`src/rtl/led_stretch_if.sv`:
```
// led_stretch_if: flag/clear inputs and LED/status outputs of the LED pulse stretcher
interface led_stretch_if #(
  parameter int CNT_W = 8
);
  logic FLAG_IN;
  logic CNT_CLR;
  logic LED_OUT;
  logic BUSY;
  logic [CNT_W-1:0] EVT_CNT;
  logic EVT_DROP;
  modport master (output FLAG_IN, CNT_CLR, input LED_OUT, BUSY, EVT_CNT, EVT_DROP);
  modport slave (input FLAG_IN, CNT_CLR, output LED_OUT, BUSY, EVT_CNT, EVT_DROP);
endinterface

```
`src/rtl/led_stretch.sv`:
```
// led_stretch: stretches each rising edge of the in-range flag into a visible LED pulse,
// enforces an off gap between pulses, counts accepted edges and flags dropped ones.
// Optional LED blinking during the hold is enabled by defining LED_STRETCH_BLINK_EN.
module led_stretch #(
  parameter int HOLD_CYCLES = 8,
  parameter int GAP_CYCLES  = 2,
  parameter int BLINK_HALF  = 2,
  parameter int CNT_W       = 8
) (
  input logic CLK,
  input logic RST_X,
  led_stretch_if.slave bus
);
  localparam int TMAX = HOLD_CYCLES > GAP_CYCLES ? HOLD_CYCLES : GAP_CYCLES;
  localparam int TW = $clog2(TMAX);
  localparam logic [TW-1:0] HOLD_LD = TW'(HOLD_CYCLES - 1);
  localparam logic [TW-1:0] GAP_LD = TW'(GAP_CYCLES - 1);
  typedef enum logic [1:0] {IDLE, HOLD, GAP} state_t;
  state_t state, state_d;
  logic [TW-1:0] timer, timer_d;
  logic flag_q, rise, acc, drop;
  if (HOLD_CYCLES < 2 || GAP_CYCLES < 1 || BLINK_HALF < 1 || CNT_W < 1) begin : g_bad_param
    $error("led_stretch: illegal parameter value");
  end
  // edge detector history, FSM state and shared hold/gap timer
  always_ff @(posedge CLK or negedge RST_X) begin
    if (!RST_X) begin
      flag_q <= 1'b0;
      state <= IDLE;
      timer <= '0;
    end else begin
      flag_q <= bus.FLAG_IN;
      state <= state_d;
      timer <= timer_d;
    end
  end
  // next state: a rise in HOLD retriggers even when the timer expires, a rise in GAP is dropped
  always_comb begin
    rise = bus.FLAG_IN & ~flag_q;
    state_d = state;
    timer_d = timer;
    acc = 1'b0;
    drop = 1'b0;
    case (state)
      IDLE: begin
        if (rise) begin
          state_d = HOLD;
          timer_d = HOLD_LD;
          acc = 1'b1;
        end
      end
      HOLD: begin
        if (rise) begin
          timer_d = HOLD_LD;
          acc = 1'b1;
        end else if (timer == '0) begin
          state_d = GAP;
          timer_d = GAP_LD;
        end else begin
          timer_d = timer - TW'(1);
        end
      end
      GAP: begin
        drop = rise;
        if (timer == '0) state_d = IDLE;
        else timer_d = timer - TW'(1);
      end
      default: state_d = IDLE;
    endcase
  end
  // status outputs lag the state by one cycle; clear beats a simultaneous increment
  always_ff @(posedge CLK or negedge RST_X) begin
    if (!RST_X) begin
      bus.BUSY <= 1'b0;
      bus.EVT_DROP <= 1'b0;
      bus.EVT_CNT <= '0;
    end else begin
      bus.BUSY <= state != IDLE;
      bus.EVT_DROP <= drop;
      bus.EVT_CNT <= bus.CNT_CLR ? '0 : (acc && ~&bus.EVT_CNT) ? bus.EVT_CNT + CNT_W'(1) : bus.EVT_CNT;
    end
  end
`ifdef LED_STRETCH_BLINK_EN
  localparam int PW = $clog2(2 * BLINK_HALF);
  logic [PW-1:0] ph;
  // blink phase restarts on every accepted edge so the LED always opens with an on half
  always_ff @(posedge CLK or negedge RST_X) begin
    if (!RST_X) ph <= '0;
    else ph <= acc ? '0 : (state != HOLD) ? ph : (ph == PW'(2 * BLINK_HALF - 1)) ? '0 : ph + PW'(1);
  end
  // LED blinks while holding and is dark everywhere else
  always_ff @(posedge CLK or negedge RST_X) begin
    if (!RST_X) bus.LED_OUT <= 1'b0;
    else bus.LED_OUT <= (state == HOLD) && (ph < PW'(BLINK_HALF));
  end
`else
  // LED is steady on for the whole hold
  always_ff @(posedge CLK or negedge RST_X) begin
    if (!RST_X) bus.LED_OUT <= 1'b0;
    else bus.LED_OUT <= state == HOLD;
  end
`endif
endmodule

```
`src/flat_wrapper.sv`:
```
// flat-port wrapper written by rule: the top's interface ports become plain ports
module led_stretch_flat 
#(
  parameter int HOLD_CYCLES = 8,
  parameter int GAP_CYCLES  = 2,
  parameter int BLINK_HALF  = 2,
  parameter int CNT_W       = 8
)
  (CLK, RST_X, bus_FLAG_IN, bus_CNT_CLR, bus_LED_OUT, bus_BUSY, bus_EVT_CNT, bus_EVT_DROP);
  led_stretch_if #(.CNT_W(CNT_W)) bus_i ();
  input logic CLK;
  input logic RST_X;
  input wire logic [$bits(bus_i.FLAG_IN)-1:0] bus_FLAG_IN;
  input wire logic [$bits(bus_i.CNT_CLR)-1:0] bus_CNT_CLR;
  output wire logic [$bits(bus_i.LED_OUT)-1:0] bus_LED_OUT;
  output wire logic [$bits(bus_i.BUSY)-1:0] bus_BUSY;
  output wire logic [$bits(bus_i.EVT_CNT)-1:0] bus_EVT_CNT;
  output wire logic [$bits(bus_i.EVT_DROP)-1:0] bus_EVT_DROP;
  assign bus_i.FLAG_IN = bus_FLAG_IN;
  assign bus_i.CNT_CLR = bus_CNT_CLR;
  assign bus_LED_OUT = bus_i.LED_OUT;
  assign bus_BUSY = bus_i.BUSY;
  assign bus_EVT_CNT = bus_i.EVT_CNT;
  assign bus_EVT_DROP = bus_i.EVT_DROP;
  led_stretch #(.HOLD_CYCLES(HOLD_CYCLES), .GAP_CYCLES(GAP_CYCLES), .BLINK_HALF(BLINK_HALF), .CNT_W(CNT_W)) u_core (.CLK(CLK), .RST_X(RST_X), .bus(bus_i));
endmodule
```
`config.mk`:
```
export PLATFORM = asap7
export DESIGN_NAME = led_stretch_flat
export DESIGN_NICKNAME = d
export VERILOG_FILES = /design/src/rtl/led_stretch_if.sv /design/src/rtl/led_stretch.sv /design/src/flat_wrapper.sv
export SDC_FILE = /design/constraint.sdc
export NUM_CORES = 1
export LEC_CHECK = 0
export ABC_AREA = 1
export BUFFER_PORTS_ARGS = -buffer_cell BUFx4_ASAP7_75t_R
export CAP_MARGIN = 15
export CELL_PAD_IN_SITES_DETAIL_PLACEMENT = 0
export CELL_PAD_IN_SITES_GLOBAL_PLACEMENT = 2
export CORE_MARGIN = 2.5
export CORE_UTILIZATION = 41
export CORNER = TC
export CTS_CLUSTER_DIAMETER = 15
export CTS_CLUSTER_SIZE = 28
export DETAILED_ROUTE_END_ITERATION = 10
export PLACE_DENSITY_LB_ADDON = 0.1
export SYNTH_ARGS = -nofsm -noshare
export SYNTH_HDL_FRONTEND = slang
export SYNTH_SLANG_ARGS = --single-unit
```
`constraint.sdc`:
```
# times in ps, capacitances in fF
create_clock -name CLK -period 528 [get_ports CLK]
set_input_delay 79.2 -clock CLK [delete_from_list [all_inputs] [get_ports CLK]]
set_output_delay 79.2 -clock CLK [all_outputs]
set_load 2 [all_outputs]
```
# ---- Word-level counts from Yosys, hierarchy flattened
# Index checks and enable logic that the tools add are counted.
dict set report totals {
  word_cells 44
  in_bits 4
  output_inout_bits 11
  reg_bits 17
}
dict set report classes {
  add_sub_neg 2
  n_reduce_logical 11
  mux 15
  n_eq_ne 7
  bitwise_logic 2
}
# operator count
set op_table {}
lappend op_table {{$mux 8} 2}
lappend op_table {{$mux 3} 4}
lappend op_table {{$pmux 3 s3} 1}
lappend op_table {{$add 8x1->8 const B} 1}
lappend op_table {{$mux 2} 4}
lappend op_table {{$reduce_and 8->1} 1}
lappend op_table {{$ne 2x1->1 const B} 3}
lappend op_table {{$pmux 2 s3} 1}
lappend op_table {{$ne 2x2->1 const B} 2}
lappend op_table {{$reduce_and 4->1} 1}
lappend op_table {{$reduce_bool 2->1} 2}
lappend op_table {{$logic_not 3->1} 1}
lappend op_table {{$mux 1} 3}
lappend op_table {{$reduce_and 3->1} 1}
lappend op_table {{$reduce_bool 3->1} 1}
lappend op_table {{$sub 3x1->3 const B} 1}
lappend op_table {{$eq 2x1->1 const B} 1}
lappend op_table {{$eq 2x2->1 const B} 1}
lappend op_table {{$logic_not 2->1} 1}
lappend op_table {{$reduce_or 2->1} 1}
lappend op_table {{$and 1x1->1} 1}
lappend op_table {{$logic_and 1x1->1} 1}
lappend op_table {{$logic_not 1->1} 1}
lappend op_table {{$not 1->1} 1}

# ---- Depth between registers and ports, before layout
# Gate-level depths: netlist (run 1).
dict set report depth {
  ltp_word 7
  ltp_mapped 6
  depth_no_buf 6
}

# ---- Worst setup path before layout (run 1)
# No wires, ideal clock.
dict set report synth_timing {
  path_type {register to register}
  startpoint {reg, netlist name u_core.bus.EVT_CNT[1]}
  endpoint {reg, netlist name u_core.bus.EVT_CNT[3]}
  required_ps 501.2
  setup_time_ps 26.8
  arrival_ps 207.2
  slack_ps 294.0
  n_path_buf 0
  period_less_slack_ps 234.0
  stages_incl_launch_ff 7
  path_cell_list {DFFASRHQNx1 > NOR2x2 > NAND2x2 > NOR2x2 > AOI21x1 > NAND2x2 > OAI22x1}
}
dict set report synth_between {
  elab_chain_len 4
  elab_cells_between_ends 7
  cone_classes {add/sub (1); mux (2); reduce/logical (4)}
}
# item
set synth_lines {}
lappend synth_lines {{parallel branches: the longest is 4 deep, another holds $add 8x1->8}}
# Parallel ways; which one is timed is not known. The select of a mux whose other input is x is not followed.
# A chain may end at the register's enable or synchronous reset.

# ---- Worst setup path in the final report (run 1)
dict set report layout_timing {
  startpoint {reg, netlist name u_core.bus.EVT_CNT[0]}
  endpoint {out bus_EVT_CNT[0]}
}
# item line_no
set layout_rtl {}
lappend layout_rtl {{end, declared} flat_wrapper.sv:17} ;# output wire logic [$bits(bus_i.EVT_CNT)-1:0] bus_EVT_CNT;
# No word-level cell between the ends.

==> impl_metrics.yaml, run 1 <==
outcome:
  status: "completed"
cts:
  postCtsSetupRepairBufs: 0
  clk_pin_slew_ps: 30
  clkSinkCount: 17
  hold_buffers: 0
  clk_latency_ps: 45
  cts_root_buf: "BUFx2"
  cts_buffers: 3
  cts_tree: "built"
  cts_resized: 0
  cts.path.max_buffers: 2
  cts_max_level: 1
finish:
  mostFrequentLayoutCells: "DFFASRHQNx1, TIEHIx1, INVx1"
  fillers: 185
  fin_util_pct: 56.3
  insertedDiodeCount: 0
  layout-drive-gt1-share_pct: 27.6
  area_growth_pct: 27.5
  final_area_sq_um: 17.2
  nets: 128
floorplan:
  io_pins: 15
  die_w_um: 10.7
  dieArea_sq_um: 115
  die_height_um: 10.7
  start_util_pct: 44.1
  core.rowCount: 20
  core_area_sq_um: 30.6
yosys:
  synthCells: 89
  synth_area_leaders: "DFFASRHQNx1, OAI21x1, INVx1"
  synth_warnings: 1
  yosysTopAreaCell: "DFFASRHQNx1"
  synth_top_area_share_pct: 47.7
  syn_area_per_cell_sq_um: 0.152
  synth_cell_types: 19
  syn_area_sq_um: 13.5
  ys_ff_latch: 17
  ys_seq_area_share_pct: 47.7
placed_design:
  place_area_sq_um: 16.8
  port_buffers: 14
  gp_congestion: 0.464
  dp_hpwl_um: 181
worst_setup_path:
  crit_type: "reg -> out"
  crit_path_end_kind: "primary output"
  arrival_ps: 190
  crit_required_ps: 449
  start_kind: "flip-flop"
  crit_fanout: 3
grt:
  grt_pass1_wl_um: 390
  overflow: 0
  grt_pass1_vias: 831
  grt_max_degree: 18
  grtUsageTotal_pct: 2.66
sta:
  relSlewSlack_pct: 74.8
  period_minus_slack_ps: 269
  finalCritPeriodShare_pct: 50.9
  clock_skew_ps: 3.90
  slew_viol_final: 0
  hold_violations: 0
  fmax_mhz: 3720
  holdWs_ps: 33.7
  rsz0062_at_grt: "no"
  setup-tns-final_ps: 0
  worst_slew_pin_slew_ps: 80.8
  setup_viol: 0
route:
  dr_total_vias: 821
  vias_per_cell: 5.04
  wl_m2_um: 95
  drtIter0Drc: 23
  drtPass1Iterations: 2
  detail_route.wl_per_cell_um: 1.36
  post-route-drc-count: 0
  route.m3.wl_um: 100
  wirelength_um: 221
  route.m4.wl_um: 22
  ant_nets: 0
power_and_ir_drop:
  power.leakage_nw: 11.8
  vdd_drop_max_mv: 3.88
  pwr_density_cell_nw_per_um2: 7480
  total_power_mw: 0.129
flow_run:
  maxCapViolCount: 0
min_path:
  hp-class: "in -> async"
[Yosys cell counts, drive strengths merged]
cell type,n
AND2,2
AO21,1
NOR2,10
NAND3,1
INV,17
DFFASRHQN,17
NAND2,11
OAI22,4
TIEHI,1
AOI21,5
AOI22,1
AND3,2
OA21,3
NOR3,1
OAI21,10
XOR2,3
[path summary, 6_finish.rpt]
kind,start,endpoint,slack [ps],depth (start not counted)
worst max-delay path,u_core.bus.EVT_CNT[0],bus_EVT_CNT[0],259,2
worst min-delay path,RST_X,u_core.bus.EVT_CNT[5],34,1
worst max register to register,u_core.bus.EVT_CNT[1],u_core.bus.EVT_CNT[3],279,6
worst min register to register,u_core.timer[2],u_core.timer[2],55,1
max in group asynchronous,RST_X,u_core.bus.EVT_CNT[1],478,1
min in group CLK,bus_FLAG_IN,u_core.flag_q,38,1
[kinds of logic (layout without fill, tap and decap cells)]
family	Yosys count	in the layout	share of synthesized area (%)
flops	17	17	47.7
simple gates	27	27	21.6
other cells	1	17	0.324
compound gates	24	24	21.3
buf+inv	17	35	5.61
xor+xnor	3	3	3.56
[metrics by stage]
| stage | worst slack (ps) | instances |
|---|---|---|
| finish | 259 | 163 |
| global route | 250 | 163 |
| CTS | 257 | 163 |
| detailed placement | 279 | 159 |
| global placement | 282 | 159 |
| floorplan | 294 | 105 |
[registers in the layout, indices dropped and copies added (netlist names)]
name,count
u_core.state,2
u_core.timer,3
u_core.bus.EVT_DROP,1
u_core.bus.LED_OUT,1
u_core.bus.EVT_CNT,8
u_core.bus.BUSY,1
u_core.flag_q,1
[layer usage]
layer | track usage, % | up-vias | share of wire [%]
M7 | 0 | - | 0
M6 | 0 | 0 | 0
M5 | 0.897 | 0 | 1.4
M4 | 1.45 | 7 | 10
M3 | 4.51 | 36 | 45
M2 | 6.26 | 446 | 43
M1 | - | 332 | -
[report_power, final]
| part | switching (mW) | total [mW] | internal (mW) |
|---|---|---|---|
| Sequential | 0.0107 | 0.0536 | 0.0430 |
| Combinational | 0.0282 | 0.0496 | 0.0214 |
| Clock | 0.0119 | 0.0256 | 0.0138 |
[cell type report]
| type | instances | area, sq um | area share [%] |
|---|---|---|---|
| sequential | 17 | 6.44 | 37.4 |
| multi-input combinational | 54 | 6.27 | 36.4 |
| tap | 40 | 1.17 | 6.77 |
| inverter | 17 | 0.758 | 4.40 |
| clock buffer | 4 | 0.423 | 2.45 |
| timing repair buffer | 14 | 1.43 | 8.29 |
| tie | 17 | 0.744 | 4.31 |
[critical path: stages (launching register included)]
cell	delay, ps
DFFASRHQNx1	80
INVx1	31
BUFx4	34
Power figures use the tool's default switching activity.
==> run 2: changes to the inputs <==
- CORE_UTILIZATION: 41 -> 38
- clock period: 528 -> 280 ps (I/O delays scaled with it)
==> impl_metrics.yaml, run 2 (synthesis results as in run 1) <==
outcome:
  status: "completed"
cts:
  cts_tree: "built"
  clk_latency_ps: 45
  cts.path.max_buffers: 2
  clk_pin_slew_ps: 31
  cts_root_buf: "BUFx2"
  clkSinkCount: 17
  cts_max_level: 1
  cts_buffers: 3
floorplan:
  die_w_um: 11.0
  die_height_um: 11.0
  core_area_sq_um: 33.4
  io_pins: 15
  core.rowCount: 21
  start_util_pct: 40.5
  dieArea_sq_um: 120
finish:
  nets: 132
  area_growth_pct: 30.3
  mostFrequentLayoutCells: "DFFASRHQNx1, TIEHIx1, INVx1"
  layout-drive-gt1-share_pct: 29.9
  largestRegisters: "u_core.bus.EVT_CNT (8), u_core.timer (3), u_core.state (2)"
  largest_reg_flops: 8
  largest_register: "u_core.bus.EVT_CNT"
  final_area_sq_um: 17.6
  multi_input_area_sq_um: 6.27
  insertedDiodeCount: 0
  ff_latch_area_sq_um: 6.44
  fillers: 192
route:
  ant_nets: 0
  wl_m2_um: 97
  drtIter0Drc: 27
  vias_per_cell: 5.04
  drtPass1Iterations: 2
  dr_total_vias: 852
  wirelength_um: 231
  top_layer: "M5"
  route.m4.wl_um: 20
  post-route-drc-count: 0
  route.m3.wl_um: 104
  detail_route.wl_per_cell_um: 1.37
flow_run:
  maxCapViolCount: 0
sta:
  setup_viol: 0
  holdWs_ps: 11.3
  finalCritPeriodShare_pct: 87.8
  slew_viol_final: 0
  hold_violations: 0
  period_minus_slack_ps: 246
  worst_slew_pin_slew_ps: 80.7
  layout_setup_ws_ps: 34.1
  relSlewSlack_pct: 74.8
  rsz0062_at_grt: "no"
  fmax_mhz: 4070
  clock_skew_ps: 3.42
  setup-tns-final_ps: 0
placed_design:
  port_buffers: 14
  dpl_worst_slack_ps: 33.1
  gp_congestion: 0.463
  place_area_sq_um: 17.0
  dp_hpwl_um: 187
power_and_ir_drop:
  pwr_density_cell_nw_per_um2: 14100
  vdd_drop_max_mv: 8.78
  total_power_mw: 0.249
  power.leakage_nw: 12.2
worst_setup_path:
  crit_fanout: 5
  crit_path_end_kind: "flip-flop"
  arrival_ps: 275
  crit_type: "reg -> reg"
  start_kind: "flip-flop"
  crit_required_ps: 309
grt:
  grtUsageTotal_pct: 2.50
  grt_max_degree: 18
  grt_pass1_vias: 835
  overflow: 0
  grt_pass1_wl_um: 388
min_path:
  hp-class: "in -> async"
-- run 2: metrics by stage --
step	cells	util, %
after floorplan	105	-
after global placement	163	51.1
after detailed placement	163	51.1
after CTS	169	52.8
after global routing	169	52.8
final	169	52.8
-- run 2: what timing repair did --
item                      4_1_cts  5_1_grt
hold buffers                    2        0
resized for setup               0        0
hold endpoints to repair       18        0
setup buffers                   0        0
-- run 2: final timing paths --
path	startpoint	end	slack, ps	cells after the start
worst max-delay path	u_core.bus.EVT_CNT[1]	u_core.bus.EVT_CNT[5]	34	6
min in group CLK	bus_FLAG_IN	u_core.flag_q	19	2
worst min-delay path	RST_X	u_core.bus.EVT_DROP	11	2
worst max register to register	u_core.bus.EVT_CNT[1]	u_core.bus.EVT_CNT[5]	34	6
worst min register to register	u_core.timer[2]	u_core.timer[2]	56	1
max in group asynchronous	RST_X	u_core.bus.EVT_CNT[7]	251	2
-- run 2: area by class of cell --
cell class                 instances  area share, %
tap                               42           6.95
timing repair buffer              18           9.93
sequential                        17           36.6
multi-input combinational         54           35.6
clock buffer                       4           2.40
inverter                          17           4.30
tie                               17           4.22
-- run 2: critical path, stage by stage (launching register included) --
cell and delay (ps):
DFFASRHQNx1 84, NOR2x2 32, NAND2x2 28, NOR2x2 15, AOI21x1 31, NAND2x2 23
OAI22x1 16
-- run 2: power breakdown --
group | internal [mW] | switching [mW]
sequential | 0.0810 | 0.0162
clock | 0.0260 | 0.0235
combinational | 0.0445 | 0.0576
total | 0.151 | 0.0972
-- run 2: metal layers --
metal  vias up  global-route usage (%)
M7           -                       0
M6           0                       0
M5           0                    1.08
M4           9                    1.32
M3          32                    4.43
M2         471                    5.46
M1         340                       -
==> run 3: changes to the inputs <==
- ABC_CLOCK_PERIOD_IN_PS: not set -> 280
- CELL_PAD_IN_SITES_DETAIL_PLACEMENT: 0 -> not set
- CELL_PAD_IN_SITES_GLOBAL_PLACEMENT: 2 -> not set
- CORE_UTILIZATION: 38 -> 56
==> impl_metrics.yaml, run 3 (synthesis results as in run 1) <==
worst_setup_path:
  crit_fanout: 5
  cpMaxStageDelayCell: "DFFASRHQNx1"
  crit_type: "reg -> reg"
  cp_num_buf_inv: 0
  crit_path_end_kind: "flip-flop"
  path_cells: "NOR2x2 > NAND2x2 > NOR2x2 > AOI21x1 > NAND2x2 > OAI22x1"
  arrival_ps: 277
  cpLargestDelayFamily: "simple AND/OR/NAND/NOR gates"
  reg2reg_depth: 6
  start_kind: "flip-flop"
  timing.rr.end: "u_core.bus.EVT_CNT[4]"
  r2r_setup_slack_ps: 29
  cpPeakStageDelay_ps: 84
  worstReg2RegStart: "u_core.bus.EVT_CNT[1]"
  critical_path_depth: 6
  crit_required_ps: 306
min_path:
  hp-class: "in -> async"
route:
  drtIter0Drc: 24
  detail_route.wl_per_cell_um: 1.41
  dr_total_vias: 832
  ant_nets: 0
  drtPass1Iterations: 2
  wirelength_um: 226
  post-route-drc-count: 0
  vias_per_cell: 5.20
power_and_ir_drop:
  pwr-share-comb_pct: 40.5
  power.leakage_nw: 12.0
  switchingPower_mw: 0.0979
  clockPowerShare_pct: 20.0
  vdd_drop_max_mv: 7.17
  internal_power_mw: 0.150
  pwr_density_cell_nw_per_um2: 14400
  p_seq_share_pct: 39.6
  p_sw_share_pct: 39.4
finish:
  final_area_sq_um: 17.3
  largest_reg_flops: 8
  area_growth_pct: 27.9
  mostFrequentLayoutCells: "DFFASRHQNx1, TIEHIx1, INVx1"
  largest_register: "u_core.bus.EVT_CNT"
  multi_input_area_sq_um: 6.27
  ff_latch_area_sq_um: 6.44
  largestRegisters: "u_core.bus.EVT_CNT (8), u_core.timer (3), u_core.state (2)"
  layout-drive-gt1-share_pct: 29.4
  insertedDiodeCount: 0
  fillers: 124
  nets: 131
grt:
  overflow: 0
  grt_pass1_vias: 814
  grtUsageTotal_pct: 2.93
  grt_max_degree: 18
  grt_pass1_wl_um: 373
cts:
  cts.path.max_buffers: 2
  postCtsSetupRepairBufs: 0
  cts_resized: 0
  clk_pin_slew_ps: 31
  clkSinkCount: 17
  cts_buffers: 3
  clk_latency_ps: 45
  cts_tree: "built"
  cts_max_level: 1
  hold_buffers: 1
  cts_root_buf: "BUFx2"
floorplan:
  die_w_um: 9.91
  start_util_pct: 60.6
  core_area_sq_um: 22.3
  io_pins: 15
  core.rowCount: 17
  dieArea_sq_um: 98.2
  die_height_um: 9.91
sta:
  worst_slew_pin_slew_ps: 82.5
  finalCritPeriodShare_pct: 89.7
  slew_viol_final: 0
  rsz0062_at_grt: "no"
  fmax_mhz: 3980
  layout_setup_ws_ps: 28.7
  clock_skew_ps: 3.54
  setup-tns-final_ps: 0
  period_minus_slack_ps: 251
  setup_viol: 0
  relSlewSlack_pct: 74.2
  hold_violations: 0
placed_design:
  port_buffers: 14
  dp_hpwl_um: 181
  dpl_worst_slack_ps: 32.3
  place_area_sq_um: 16.7
  gp_congestion: 0.495
flow_run:
  maxCapViolCount: 0
outcome:
  status: "completed"
-- run 3: metrics by stage --
stage | power [mW] | utilization (%) | hold slack, ps | cells
after floorplan | 0.174 | - | 20.8 | 105
after CTS | 0.249 | 77.2 | 0.325 | 159
after global routing | 0.257 | 77.5 | 9.25 | 160
final | 0.248 | 77.5 | 9.17 | 160
after detailed placement | 0.201 | 75.0 | 50.5 | 154
after global placement | 0.200 | 75.0 | 50.5 | 154
-- run 3: worst max path at each step --
| stage | start | to | slack, ps |
|---|---|---|---|
| floorplan | u_core.bus.EVT_CNT[1] | u_core.bus.EVT_CNT[3] | 46 |
| global placement | u_core.bus.EVT_CNT[1] | u_core.bus.EVT_CNT[4] | 33 |
| detailed placement | u_core.bus.EVT_CNT[1] | u_core.bus.EVT_CNT[6] | 32 |
| CTS | u_core.bus.EVT_CNT[1] | u_core.bus.EVT_CNT[4] | 30 |
| global route | u_core.bus.EVT_CNT[1] | u_core.bus.EVT_CNT[4] | 20 |
| finish | u_core.bus.EVT_CNT[1] | u_core.bus.EVT_CNT[4] | 29 |
-- run 3: routing by layer --
layer  wire length, um  up-vias  GRT usage [%]
M1                   -      338              -
M6                   0        0              0
M7                   0        -              0
M3                 108       39           5.41
M5                   3        0          0.867
M4                  22        7           1.68
M2                  91      448           6.39
-- run 3: final cells by class --
cell class / instances / area share [%]
clock buffer: 4 / 2.45
inverter: 17 / 4.38
tie: 17 / 4.30
tap: 34 / 5.73
sequential: 17 / 37.3
timing repair buffer: 17 / 9.61
multi-input combinational: 54 / 36.3
-- run 3: power groups by stage --
stage          Combinational [mW]  Sequential (mW)  Clock (mW)
2_1_floorplan              0.0724            0.102           0
3_3_place_gp               0.0996            0.100           0
3_5_place_dp                0.101            0.100           0
4_1_cts                     0.101           0.0983      0.0498
5_1_grt                     0.106           0.0997      0.0516
6_report                    0.100           0.0982      0.0496
